### src/rtl/keypad_scanner.sv
// 4x3 matrix keypad scanner: drives rows active-low, debounces whole-frame results,
// and holds each decoded key press in a one-entry valid/ack buffer.
module keypad_scanner #(
    parameter int SCAN_DIV = 250,
    parameter int DEBOUNCE = 4
) (
    input  logic       gclk,
    input  logic       rst,
    input  logic [2:0] keypadc,
    output logic [3:0] keypadr,
    output logic [3:0] key_code,
    output logic       key_valid,
    input  logic       key_ack,
    output logic       key_down,
    output logic       overrun
);

    localparam int SW = (SCAN_DIV > 1) ? $clog2(SCAN_DIV) : 1;
    localparam int CW = (DEBOUNCE > 1) ? $clog2(DEBOUNCE + 1) : 1;
    localparam logic [SW-1:0] SLOT_LAST = SW'(SCAN_DIV - 1);
    localparam logic [CW-1:0] DB_TARGET = CW'(DEBOUNCE);

    typedef enum logic {
        ST_IDLE,
        ST_PRESSED
    } state_t;

    // Lowest closed column wins; only meaningful when exactly one contact is closed.
    function automatic logic [3:0] key_map(input logic [1:0] row, input logic [2:0] closed);
        logic [1:0] col;
        logic [3:0] code;
        col = closed[0] ? 2'd0 : (closed[1] ? 2'd1 : 2'd2);
        if (row == 2'd3) begin
            case (col)
                2'd0:    code = 4'hE;
                2'd1:    code = 4'h0;
                default: code = 4'hF;
            endcase
        end else begin
            code = {2'b00, row} * 4'd3 + {2'b00, col} + 4'd1;
        end
        return code;
    endfunction

    logic [2:0]    r_sync1;
    logic [2:0]    r_sync2;
    logic          r_active;
    logic [1:0]    r_row;
    logic [SW-1:0] r_slot;
    logic [1:0]    r_hits;
    logic [3:0]    r_hit_code;
    state_t        r_state;
    logic [CW-1:0] r_cnt;
    logic [3:0]    r_cand;
    logic [3:0]    r_key_code;
    logic          r_key_valid;
    logic          r_overrun;

    logic          w_slot_end;
    logic          w_frame_end;
    logic [2:0]    w_closed;
    logic [1:0]    w_row_hits;
    logic [3:0]    w_row_code;
    logic [2:0]    w_sum;
    logic [1:0]    w_acc_hits;
    logic [3:0]    w_acc_code;
    logic          w_single;
    logic [CW-1:0] w_cnt_inc;
    state_t        w_state_nx;
    logic [CW-1:0] w_cnt_nx;
    logic [3:0]    w_cand_nx;
    logic          w_press;

    // NOTE: sequential state uses non-blocking assignments so every flop samples
    // pre-edge values regardless of block ordering.
    always_ff @(posedge gclk or posedge rst) begin
        if (rst) begin
            r_sync1 <= 3'b111;
            r_sync2 <= 3'b111;
        end else begin
            r_sync1 <= keypadc;
            r_sync2 <= r_sync1;
        end
    end

    // r_active holds the rows released for the reset cycle, so row 0 gets a full slot.
    always_ff @(posedge gclk or posedge rst) begin
        if (rst) begin
            r_active <= 1'b0;
            r_row    <= 2'd0;
            r_slot   <= '0;
        end else begin
            r_active <= 1'b1;
            if (r_active) begin
                if (r_slot == SLOT_LAST) begin
                    r_slot <= '0;
                    r_row  <= r_row + 2'd1;
                end else begin
                    r_slot <= r_slot + SW'(1);
                end
            end
        end
    end

    assign keypadr = r_active ? ~(4'b0001 << r_row) : 4'b1111;

    assign w_slot_end  = r_active && (r_slot == SLOT_LAST);
    assign w_frame_end = w_slot_end && (r_row == 2'd3);
    assign w_closed    = ~r_sync2;
    assign w_row_hits  = 2'(w_closed[0]) + 2'(w_closed[1]) + 2'(w_closed[2]);
    assign w_row_code  = key_map(r_row, w_closed);
    assign w_sum       = {1'b0, r_hits} + {1'b0, w_row_hits};
    assign w_acc_hits  = (w_sum >= 3'd2) ? 2'd2 : w_sum[1:0];
    assign w_acc_code  = (r_hits == 2'd0) ? w_row_code : r_hit_code;
    assign w_single    = (w_acc_hits == 2'd1);
    assign w_cnt_inc   = r_cnt + CW'(1);

    // Contact tally saturates at 2: anything beyond one contact is simply MULTI.
    always_ff @(posedge gclk or posedge rst) begin
        if (rst) begin
            r_hits     <= 2'd0;
            r_hit_code <= 4'd0;
        end else if (w_slot_end) begin
            if (r_row == 2'd3) begin
                r_hits     <= 2'd0;
                r_hit_code <= 4'd0;
            end else begin
                r_hits     <= w_acc_hits;
                r_hit_code <= w_acc_code;
            end
        end
    end

    // NOTE: every output of this block gets a default first, so no path can infer a latch.
    always_comb begin
        w_state_nx = r_state;
        w_cnt_nx   = r_cnt;
        w_cand_nx  = r_cand;
        w_press    = 1'b0;
        if (w_frame_end) begin
            case (r_state)
                ST_IDLE: begin
                    if (w_single && (w_acc_code == r_cand)) begin
                        w_cnt_nx = w_cnt_inc;
                    end else if (w_single) begin
                        w_cand_nx = w_acc_code;
                        w_cnt_nx  = CW'(1);
                    end else begin
                        w_cnt_nx = '0;
                    end
                    if (w_cnt_nx == DB_TARGET) begin
                        w_state_nx = ST_PRESSED;
                        w_cnt_nx   = '0;
                        w_press    = 1'b1;
                    end
                end
                ST_PRESSED: begin
                    w_cnt_nx = w_single ? '0 : w_cnt_inc;
                    if (w_cnt_nx == DB_TARGET) begin
                        w_state_nx = ST_IDLE;
                        w_cnt_nx   = '0;
                    end
                end
                default: w_state_nx = ST_IDLE;
            endcase
        end
    end

    always_ff @(posedge gclk or posedge rst) begin
        if (rst) begin
            r_state <= ST_IDLE;
            r_cnt   <= '0;
            r_cand  <= 4'd0;
        end else begin
            r_state <= w_state_nx;
            r_cnt   <= w_cnt_nx;
            r_cand  <= w_cand_nx;
        end
    end

    // An ack on the event edge frees the slot, so the new code replaces the old one.
    always_ff @(posedge gclk or posedge rst) begin
        if (rst) begin
            r_key_code  <= 4'd0;
            r_key_valid <= 1'b0;
            r_overrun   <= 1'b0;
        end else if (w_press) begin
            if (!r_key_valid || key_ack) begin
                r_key_code  <= w_cand_nx;
                r_key_valid <= 1'b1;
            end else begin
                r_overrun <= 1'b1;
            end
        end else if (key_ack && r_key_valid) begin
            r_key_valid <= 1'b0;
        end
    end

    assign key_code  = r_key_code;
    assign key_valid = r_key_valid;
    assign key_down  = (r_state == ST_PRESSED);
    assign overrun   = r_overrun;

endmodule

### config.mk
export PLATFORM = asap7
export DESIGN_NAME = keypad_scanner
export DESIGN_NICKNAME = d
export VERILOG_FILES = /design/src/rtl/keypad_scanner.sv
export SDC_FILE = /design/constraint.sdc
export NUM_CORES = 1
export LEC_CHECK = 0
export BUFFER_PORTS_ARGS = -buffer_cell BUFx2_ASAP7_75t_R
export CAP_MARGIN = 10
export CORE_ASPECT_RATIO = 1.5
export CORE_MARGIN = 1
export CORE_UTILIZATION = 60
export CORNER = BC
export DETAILED_ROUTE_END_ITERATION = 10
export GPL_ROUTABILITY_DRIVEN = 0
export PLACE_DENSITY = 0.92
export SYNTH_ARGS = -nofsm -noshare
export SYNTH_HDL_FRONTEND = slang
export SYNTH_SLANG_ARGS = --single-unit
### constraint.sdc
# times in ps, capacitances in fF
create_clock -name gclk -period 295 [get_ports gclk]
set_input_delay 44.25 -clock gclk [delete_from_list [all_inputs] [get_ports gclk]]
set_output_delay 44.25 -clock gclk [all_outputs]
set_load 1 [all_outputs]
; After elaboration in Yosys (flattened, before gate mapping)
; Cells that the tools add are included.
[word_totals]
regBits = 37
inputBits = 6
out_inout_bits = 11
word_cells = 79
[classes]
addsub = 8
multipliers = 1
magnitude_cmp = 1
eq_ne = 8
n_shift = 1
n_mux = 30
bitwise = 4
n_reduce_logical = 13
[ops]
columns = operator, n
row1 = $mux 4, 8
row2 = $mux 3, 6
row3 = $add 8x1->8 const B, 1
row4 = $eq 8x8->1 const B, 1
row5 = $mux 1, 8
row6 = $mux 2, 4
row7 = $mux 8, 1
row8 = $pmux 4 s2, 1
row9 = $reduce_and 2->1, 4
row10 = $eq 3x3->1 const B, 2
row11 = $pmux 3 s2, 1
row12 = $add 4x1->4 const B, 1
row13 = $add 4x2->4, 1
row14 = $eq 2x1->1 const B, 2
row15 = $eq 4x4->1, 1
row16 = $logic_and 1x1->1, 4
row17 = $logic_not 2->1, 2
row18 = $mul 2x2->4 const B, 1
row19 = $not 4->4, 1
row20 = $shl 1x2->4 const A, 1
row21 = $add 2x2->3, 1
row22 = $add 3x1->3 const B, 1
row23 = $ge 3x2->1 const B, 1
row24 = $not 3->3, 1
row25 = other kinds (10), 11

; Longest topological paths before layout
; Gate-level depths: netlist (run 1).
[depth]
depth_word = 18
ltp_mapped = 9
ltp_nobuf = 7

; Least setup slack after synthesis (run 1)
; OpenSTA, ideal clock, no wires.
[synth_path]
kind = flip-flop to flip-flop
from = register r_row[0]
to = register r_key_code[1] (netlist: key_code[1])
setup_ps = 14.7
arrival_time_ps = 227.7
required_ps = 280.3
setup_slack_ps = 52.7
path_stages_with_launch = 9
n_path_buf = 2
synth_period_minus_slack_ps = 242.3
path_cell_list = DFFASRHQNx1 -> BUFx8 -> OR4x1 -> AO32x1 -> XOR2x2 -> OR5x1 -> BUFx6f -> NOR2x2 -> OA21x2
[synth_between]
elab_chain_len = 15
word_cells_on_any_way = 21
cone_classes = add/sub (2) / mul (1) / eq/ne (3) / mux (12) / reduce/logical (3)
[synth_lines]
columns = element, line_no
row1 = "start, declared", 48  ; logic [1:0] r_row;
row2 = "start signal, assigned", 97  ; r_row <= r_row + 2'd1;
row3 = $mul 2x2->4, 40  ; code = {2'b00, row} * 4'd3 + {2'b00, col} + 4'd1;
row4 = $add 4x2->4, 40
row5 = $add 4x1->4, 40
row6 = $mux 4, 33  ; if (row == 2'd3) begin
row7 = $mux 4, 114  ; assign w_acc_code = (r_hits == 2'd0) ? w_row_code : r_hit_code;
row8 = $eq 4x4->1, 143  ; if (w_single && (w_acc_code == r_cand)) begin
row9 = $logic_and 1x1->1, 143
row10 = $mux 3, 143
row11 = $mux 3, 141  ; case (r_state)
row12 = $mux 3, 140  ; if (w_frame_end) begin
row13 = $eq 3x3->1, 151  ; if (w_cnt_nx == DB_TARGET) begin
row14 = $mux 1, 151
row15 = $mux 1, 141
row16 = $mux 1, 140
row17 = $reduce_and 2->1 (no source line), -
row18 = "end signal, assigned", 189  ; r_key_code <= w_cand_nx;
row19 = "end, declared", 55  ; logic [3:0] r_key_code;
; Several ways; a longest one is shown, not always the timed one. The select of a mux whose other input is x is not followed.
; A chain may end at the register's enable or synchronous reset.

; Final worst setup path (run 1)
[layout_path]
from = register r_row[0]
to = register r_overrun (netlist: overrun)
[layout_between]
elab_chain_len = 15
word_cells_on_any_way = 17
cone_classes = add/sub (2) / mul (1) / eq/ne (3) / mux (8) / reduce/logical (3)
[layout_lines]
columns = element, line_no
row1 = $mul 2x2->4, 40
row2 = $add 4x2->4, 40
row3 = $add 4x1->4, 40
row4 = $mux 4, 33
row5 = $mux 4, 114
row6 = $eq 4x4->1, 143
row7 = $logic_and 1x1->1, 143
row8 = $mux 3, 143
row9 = $mux 3, 141
row10 = $mux 3, 140
row11 = $eq 3x3->1, 151
row12 = $mux 1, 151
row13 = $mux 1, 141
row14 = $mux 1 (*), 140
row15 = $reduce_and 2->1 (no source line) (*), -
row16 = "end signal, assigned", 186  ; r_overrun <= 1'b0;
row17 = "end signal, assigned", 192  ; r_overrun <= 1'b1;
row18 = "end, declared", 57  ; logic r_overrun;
; Every way passes the cells marked *; elsewhere a longest branch is shown, timed or not. The select of a mux whose other input is x is not followed.

==> summary.txt, run 1 <==
Outcome
  • Outcome: finished clean

Synthesis
  • Area fraction in compound gates after synthesis: 0.180
  • Ys async rst share: 1.00
  • Main combinational cell family by area after synthesis: simple AND/OR/NAND/NOR gates
  • Basic-gate share of the synthesized area counting and, or, nand and nor cells: 0.208
  • Xor/xnor share of the synthesized area: 0.0502
  • Share of synthesized cell area in full adder, half adder and majority cells: 0.00456
  • Post-synthesis cell type count: 31
  • Post-Syn Area per Cell: 0.150 µm²
  • Post-Syn Instances: 192
  • Ys Warns: 1
  • Largest area contributor in the netlist: DFFASRHQNx1
  • Commonest register cell after synthesis: DFFASRHQNx1
  • Post-synthesis register bit count: 37
  • Cell Area, Synth: 28.8 µm²
  • Sequential-to-total area share from yosys stat: 0.488
  • Top cells by area in the synthesized netlist: DFFASRHQNx1, AND3x1, OR3x1, AOI21x1, OA21x2
  • Area share of the largest cell type after synthesis: 0.488

GRT
  • Total GRT Usage: 0.0731
  • Largest net degree at the start of global routing: 23
  • Overflow after GRT: 0
  • Via count of the first global-routing pass: 1773
  • Wire length of the first global-routing pass: 771 µm

Route
  • Post-route ant nets: 0
  • M2 wire length: 138 µm
  • WL/cell: 1.44 µm
  • Routed M3 length: 266 µm
  • DR iter-0 viols: 13
  • M4 routed WL: 34 µm
  • Routed via count: 1805
  • Average via count per standard cell: 5.80
  • Post-route DRC violation count: 0
  • Routed Wire Length: 447 µm
  • Detailed Routing Iterations Pass 1: 3

Timing
  • Endpoints failing hold: 0
  • Worst rel slew slack: 0.539
  • Pins over their slew limit: 0
  • Final cycle utilization of the critical path: 0.913
  • Final critical delay including setup and external delays: 269 ps
  • Max Clock Skew: 3.26 ps
  • Setup-violating endpoint count in the final report: 0
  • Tightest Pin Transition: 148 ps
  • Peak Freq: 3710 MHz
  • Setup repair after global routing missed its margin: false
  • Summed negative setup slack over all endpoints: 0 ps

Die
  • Core region area: 47.0 µm²
  • Std cell rows: 31
  • Initial Utilization: 0.612
  • Die area: 80.2 µm²
  • Die height: 10.5 µm
  • Horizontal die dimension: 7.65 µm
  • Count of boundary I/O pins: 17

Place
  • Cell area reported after detailed placement: 32.9 µm²
  • DP HPWL: 360 µm
  • Number of port buffers: 16

Critical path
  • Critical Path, Cell by Cell: INVx1, AO21x1, AO32x1, XOR2x2, OR5x1, BUFx3, OR3x1, OAI21x1
  • Setup slack on the worst flop-to-flop path: 26 ps
  • Kind of end point of the critical path: flip-flop
  • Critical path fanouts, max: 11
  • Delay of the slowest cell on the worst path: 72 ps
  • Arrival time reported for the critical path endpoint: 294 ps
  • Required @ worst endpoint: 320 ps
  • Type of the setup path with the least slack: reg -> reg
  • Critical Path Start Type: flip-flop
  • Cell type of the slowest stage on the worst timing path: DFFASRHQNx1

Finish
  • Fraction of final layout cells sized beyond drive strength 1: 0.269
  • Final cell area excluding filler cells: 33.5 µm²
  • Area occupied by multi-input gates: 12.7 µm²
  • Net count, final: 255
  • Number of fill cells: 242
  • Diodes inserted: 0
  • Synthesis-to-finish area growth: 16.4%
  • FF+latch area: 14.0 µm²

Pwr
  • Leakage power figure: 16.7 nW
  • Power Dens Cells: 10100 mW/mm²
  • Worst IR Drop VDD: 0.00478 V

Clock network
  • CTS Root Cell: BUFx2
  • Post-CTS Resized: 0
  • TritonCTS clock tree: built
  • Maximum count of clock buffers along a single path: 2
  • H-tree lvl count: 2
  • Total CTS buffers: 5
  • Worst-Skew Late Latency: 38 ps
  • Post-CTS Setup Inserts: 0
  • Clock-pin slew on the worst setup and hold paths: 23 ps
  • Total number of clock tree sinks: 37
  • Number of buffers inserted by hold repair at cts: 0

Hold path
  • Hold Path Class: in -> reg

Job
  • Total of max-cap violations: 0
registers in the layout, indices dropped and copies added (netlist names):
| name | count |
|---|---|
| key_code | 4 |
| key_down | 1 |
| key_valid | 1 |
| overrun | 1 |
| r_active | 1 |
| r_cand | 4 |
| r_cnt | 3 |
| r_hit_code | 4 |
| r_hits | 2 |
| r_row | 2 |
| r_slot | 8 |
| r_sync1 | 3 |
| r_sync2 | 3 |
critical path: cells and delay by family (launching register included):
| family | cells | cell delay (ps) |
|---|---|---|
| buffers and inverters | 2 | 45 |
| AOI/OAI and AO/OA | 3 | 57 |
| xor gates and xnor gates | 1 | 21 |
| DFF | 1 | 72 |
| and+or+nand+nor | 2 | 61 |
per-layer routing:
layer,global-route usage,share of wire,vias up
M3,0.173,0.60,79
M2,0.135,0.31,998
M5,0.0209,0.018,0
M4,0.0217,0.076,9
M1,-,-,719
M7,0,0,-
M6,0,0,0
through the flow:
stage | hold slack, ps | utilization | instances | setup WS (ps) | total power, mW
finish | 2.87 | 0.712 | 311 | 25.7 | 0.339
global route | 0.964 | 0.712 | 311 | 20.8 | 0.349
CTS | 2.26 | 0.712 | 311 | 26.6 | 0.340
detailed placement | 32.2 | 0.699 | 304 | 29.7 | 0.243
global placement | 31.3 | 0.699 | 304 | 35.1 | 0.241
floorplan | 30.8 | - | 229 | 52.7 | 0.235
cell type report:
type / count / share of cell area
timing repair buffer: 20 / 0.0453
tap: 62 / 0.0540
tie: 38 / 0.0497
sequential: 37 / 0.419
clock buffer: 7 / 0.0183
inverter: 24 / 0.0331
multi-input combinational: 123 / 0.381
cell families (layout without fill, tap and decap cells):
kind of cell,count (synthesis),after routing
AO/OA/AOI/OAI,48,48
AND/OR/NAND/NOR,65,65
flip-flops,37,37
other,1,38
adder cells (fa/ha/maj),1,1
XOR/XNOR,9,9
buffers and inverters,31,51
power breakdown:
part	switching, mW	internal, mW	leakage, nW	total, mW
logic	0.0309	0.0352	12.2	0.0661
registers	0.0213	0.152	4.03	0.174
clock network	0.0565	0.0424	0.413	0.0989
worst paths after layout:
| path | to | from | cells after the start |
|---|---|---|---|
| max | overrun | r_row[0] | 8 |
| min | r_sync1[1] | keypadc[1] | 1 |
| max reg2reg | overrun | r_row[0] | 8 |
| min reg2reg | r_sync2[0] | r_sync1[0] | 1 |
| max in group asynchronous | r_cand[3] | rst | 3 |
| min in group asynchronous | overrun | rst | 2 |
cell usage after synthesis, types with 3 or more instances:
cell	n
BUFx6f	3
OR3x1	15
INVx1	23
AND2x2	3
AOI21x1	10
XOR2x2	7
OAI21x1	9
OA21x2	11
DFFASRHQNx1	37
AO21x1	10
AND3x1	15
OA211x2	5
NOR2x1	5
OR2x2	6
OR4x1	4
NAND2x1	12
placed cells by master, fill, tap and decap left out, drive strengths merged:
| cell type | synthesis | layout |
|---|---|---|
| AOI21 | 10 | 10 |
| NAND2 | 13 | 13 |
| OR3 | 16 | 16 |
| BUF | 7 | 27 |
| OR4 | 4 | 4 |
| NOR2 | 6 | 6 |
| NOR3 | 1 | 1 |
| OA211 | 5 | 5 |
| AO21 | 10 | 10 |
| AND2 | 3 | 3 |
| AO32 | 1 | 1 |
| DFFASRHQN | 37 | 37 |
| XOR2 | 7 | 7 |
| MAJ | 1 | 1 |
| AND3 | 15 | 15 |
| OR5 | 1 | 1 |
| TIEHI | 1 | 38 |
| OAI21 | 9 | 9 |
| OR2 | 6 | 6 |
| INV | 24 | 24 |
| OA21 | 11 | 11 |
| XNOR2 | 2 | 2 |
| AO22 | 2 | 2 |
Note: power is estimated with default switching activity, not from simulation.
==> inputs of run 2 (changes only) <==
--- a/config.mk
+++ b/config.mk
@@ -9,11 +9,12 @@
 export CAP_MARGIN = 10
 export CORE_ASPECT_RATIO = 1.5
 export CORE_MARGIN = 1
-export CORE_UTILIZATION = 60
+export CORE_UTILIZATION = 61
 export CORNER = BC
+export CTS_BUF_LIST = BUFx2_ASAP7_75t_R BUFx4_ASAP7_75t_R BUFx8_ASAP7_75t_R
 export DETAILED_ROUTE_END_ITERATION = 10
 export GPL_ROUTABILITY_DRIVEN = 0
-export PLACE_DENSITY = 0.92
+export PLACE_DENSITY = 0.94
 export SYNTH_ARGS = -nofsm -noshare
 export SYNTH_HDL_FRONTEND = slang
 export SYNTH_SLANG_ARGS = --single-unit
==> summary.txt, run 2 (same netlist as run 1, synthesis figures left out) <==
Outcome
  • Outcome: finished clean

GRT
  • M3 routing resource usage after global routing: 0.166
  • Grt M2 use: 0.142
  • Layer with the highest usage: M3
  • M4 Resource Use GR: 0.0249
  • Largest net degree at the start of global routing: 21
  • Total GRT Usage: 0.0730
  • Wire length of the first global-routing pass: 771 µm
  • Via count of the first global-routing pass: 1799
  • Overflow after GRT: 0

Route
  • Routed Wire Length: 443 µm
  • WL/cell: 1.41 µm
  • Routed via count: 1856
  • Average via count per standard cell: 5.91
  • Post-route ant nets: 0
  • Detailed Routing Iterations Pass 1: 2
  • DR iter-0 viols: 35
  • Post-route DRC violation count: 0

Hold path
  • Hold Path Class: in -> reg

Finish
  • Most frequent cells in the layout: TIEHIx1, DFFASRHQNx1, BUFx2, INVx1
  • Diodes inserted: 0
  • Util after Layout: 0.751
  • Most flop-heavy register: r_slot
  • Fraction of final layout cells sized beyond drive strength 1: 0.283
  • Largest register FFs: 8
  • Area occupied by multi-input gates: 12.7 µm²
  • Most common cell after layout, fill and taps aside: TIEHIx1
  • Synthesis-to-finish area growth: 17.6%
  • FF+latch area: 14.0 µm²
  • Net count, final: 260
  • Number of fill cells: 236

Critical path
  • Arrival time reported for the critical path endpoint: 304 ps
  • Critical path fanouts, max: 10
  • Type of the setup path with the least slack: reg -> reg
  • Kind of end point of the critical path: flip-flop
  • Critical Path Start Type: flip-flop
  • Required @ worst endpoint: 320 ps

Clock network
  • CTS Root Cell: BUFx2
  • TritonCTS clock tree: built
  • Worst-Skew Late Latency: 38 ps
  • Maximum count of clock buffers along a single path: 2
  • Total number of clock tree sinks: 37
  • Total CTS buffers: 5
  • H-tree lvl count: 2
  • Clock-pin slew on the worst setup and hold paths: 23 ps
  • Post-CTS Resized: 0

Die
  • Core region area: 45.1 µm²
  • Horizontal die dimension: 7.61 µm
  • Die area: 79.2 µm²
  • Count of boundary I/O pins: 17
  • Std cell rows: 30
  • Die height: 10.4 µm
  • Initial Utilization: 0.639

Timing
  • Setup-violating endpoint count in the final report: 0
  • Tightest Pin Transition: 137 ps
  • Final cycle utilization of the critical path: 0.946
  • Worst rel slew slack: 0.573
  • Endpoints failing hold: 0
  • Pins over their slew limit: 0
  • Max Clock Skew: 3.60 ps
  • Peak Freq: 3580 MHz
  • Setup repair after global routing missed its margin: false
  • Final critical delay including setup and external delays: 279 ps
  • Summed negative setup slack over all endpoints: 0 ps

Pwr
  • Leakage power figure: 17.2 nW
  • Tot Pwr: 0.341 mW
  • Worst IR Drop VDD: 0.00433 V
  • Power Dens Cells: 10100 mW/mm²

Place
  • Number of port buffers: 16
  • DP HPWL: 346 µm

Job
  • Total of max-cap violations: 0
-- run 2: changes by cell type in the layout (fill, tap and decap cells not counted), sizes merged --
cell	before	now
BUF	27	32
-- run 2: worst max-delay path: stages, from the launching register on --
cell and delay [ps]:
DFFASRHQNx1 69, INVx1 11, OR4x1 27, AO32x1 28, XOR2x2 21, OR5x1 47
BUFx3 28, NOR2x2 14, OA21x2 19
-- run 2: routing by layer --
layer,up-vias,wire [µm]
M1,729,-
M2,1028,144
M3,89,250
M4,10,40
M5,0,7
M6,0,0
M7,-,0
-- run 2: layout make-up --
class | instances | share of cell area
clock buffers | 7 | 0.0181
multi-input cells | 123 | 0.377
repair buffers | 25 | 0.0569
tie cells | 38 | 0.0491
well taps | 60 | 0.0517
inverters | 24 | 0.0328
flip-flops and latches | 37 | 0.415
-- run 2: final timing paths --
kind / start / end / slack, ps / cells after the start
max: r_sync2[1] / key_code[1] / 16 / 8
max in group asynchronous: rst / r_hit_code[1] / 193 / 3
min in group asynchronous: rst / r_slot[1] / 35 / 2
min: keypadc[0] / r_sync1[0] / 3 / 1
min reg2reg: r_sync1[2] / r_sync2[2] / 31 / 1
max reg2reg: r_sync2[1] / key_code[1] / 16 / 8
-- run 2: where the power goes --
group	switching [mW]	total, mW	internal [mW]	leakage [nW]
clock network	0.0579	0.100	0.0424	0.413
logic	0.0302	0.0656	0.0354	12.8
registers	0.0225	0.175	0.152	4.03
-- run 2: timing repair --
item | CTS | global route
setup buffers | 0 | 0
hold buffers | 0 | 2
hold endpoints to repair | 0 | 2
-- run 2: through the flow --
step,hold WS (ps),instances,setup WS [ps],area (µm²)
final,2.92,314,16.0,33.8
after floorplan,30.8,229,52.7,30.4
after global placement,31.6,305,27.2,33.1
after CTS,2.30,312,18.7,33.7
after detailed placement,31.7,305,23.5,33.1
after global routing,0.164,314,8.12,33.8
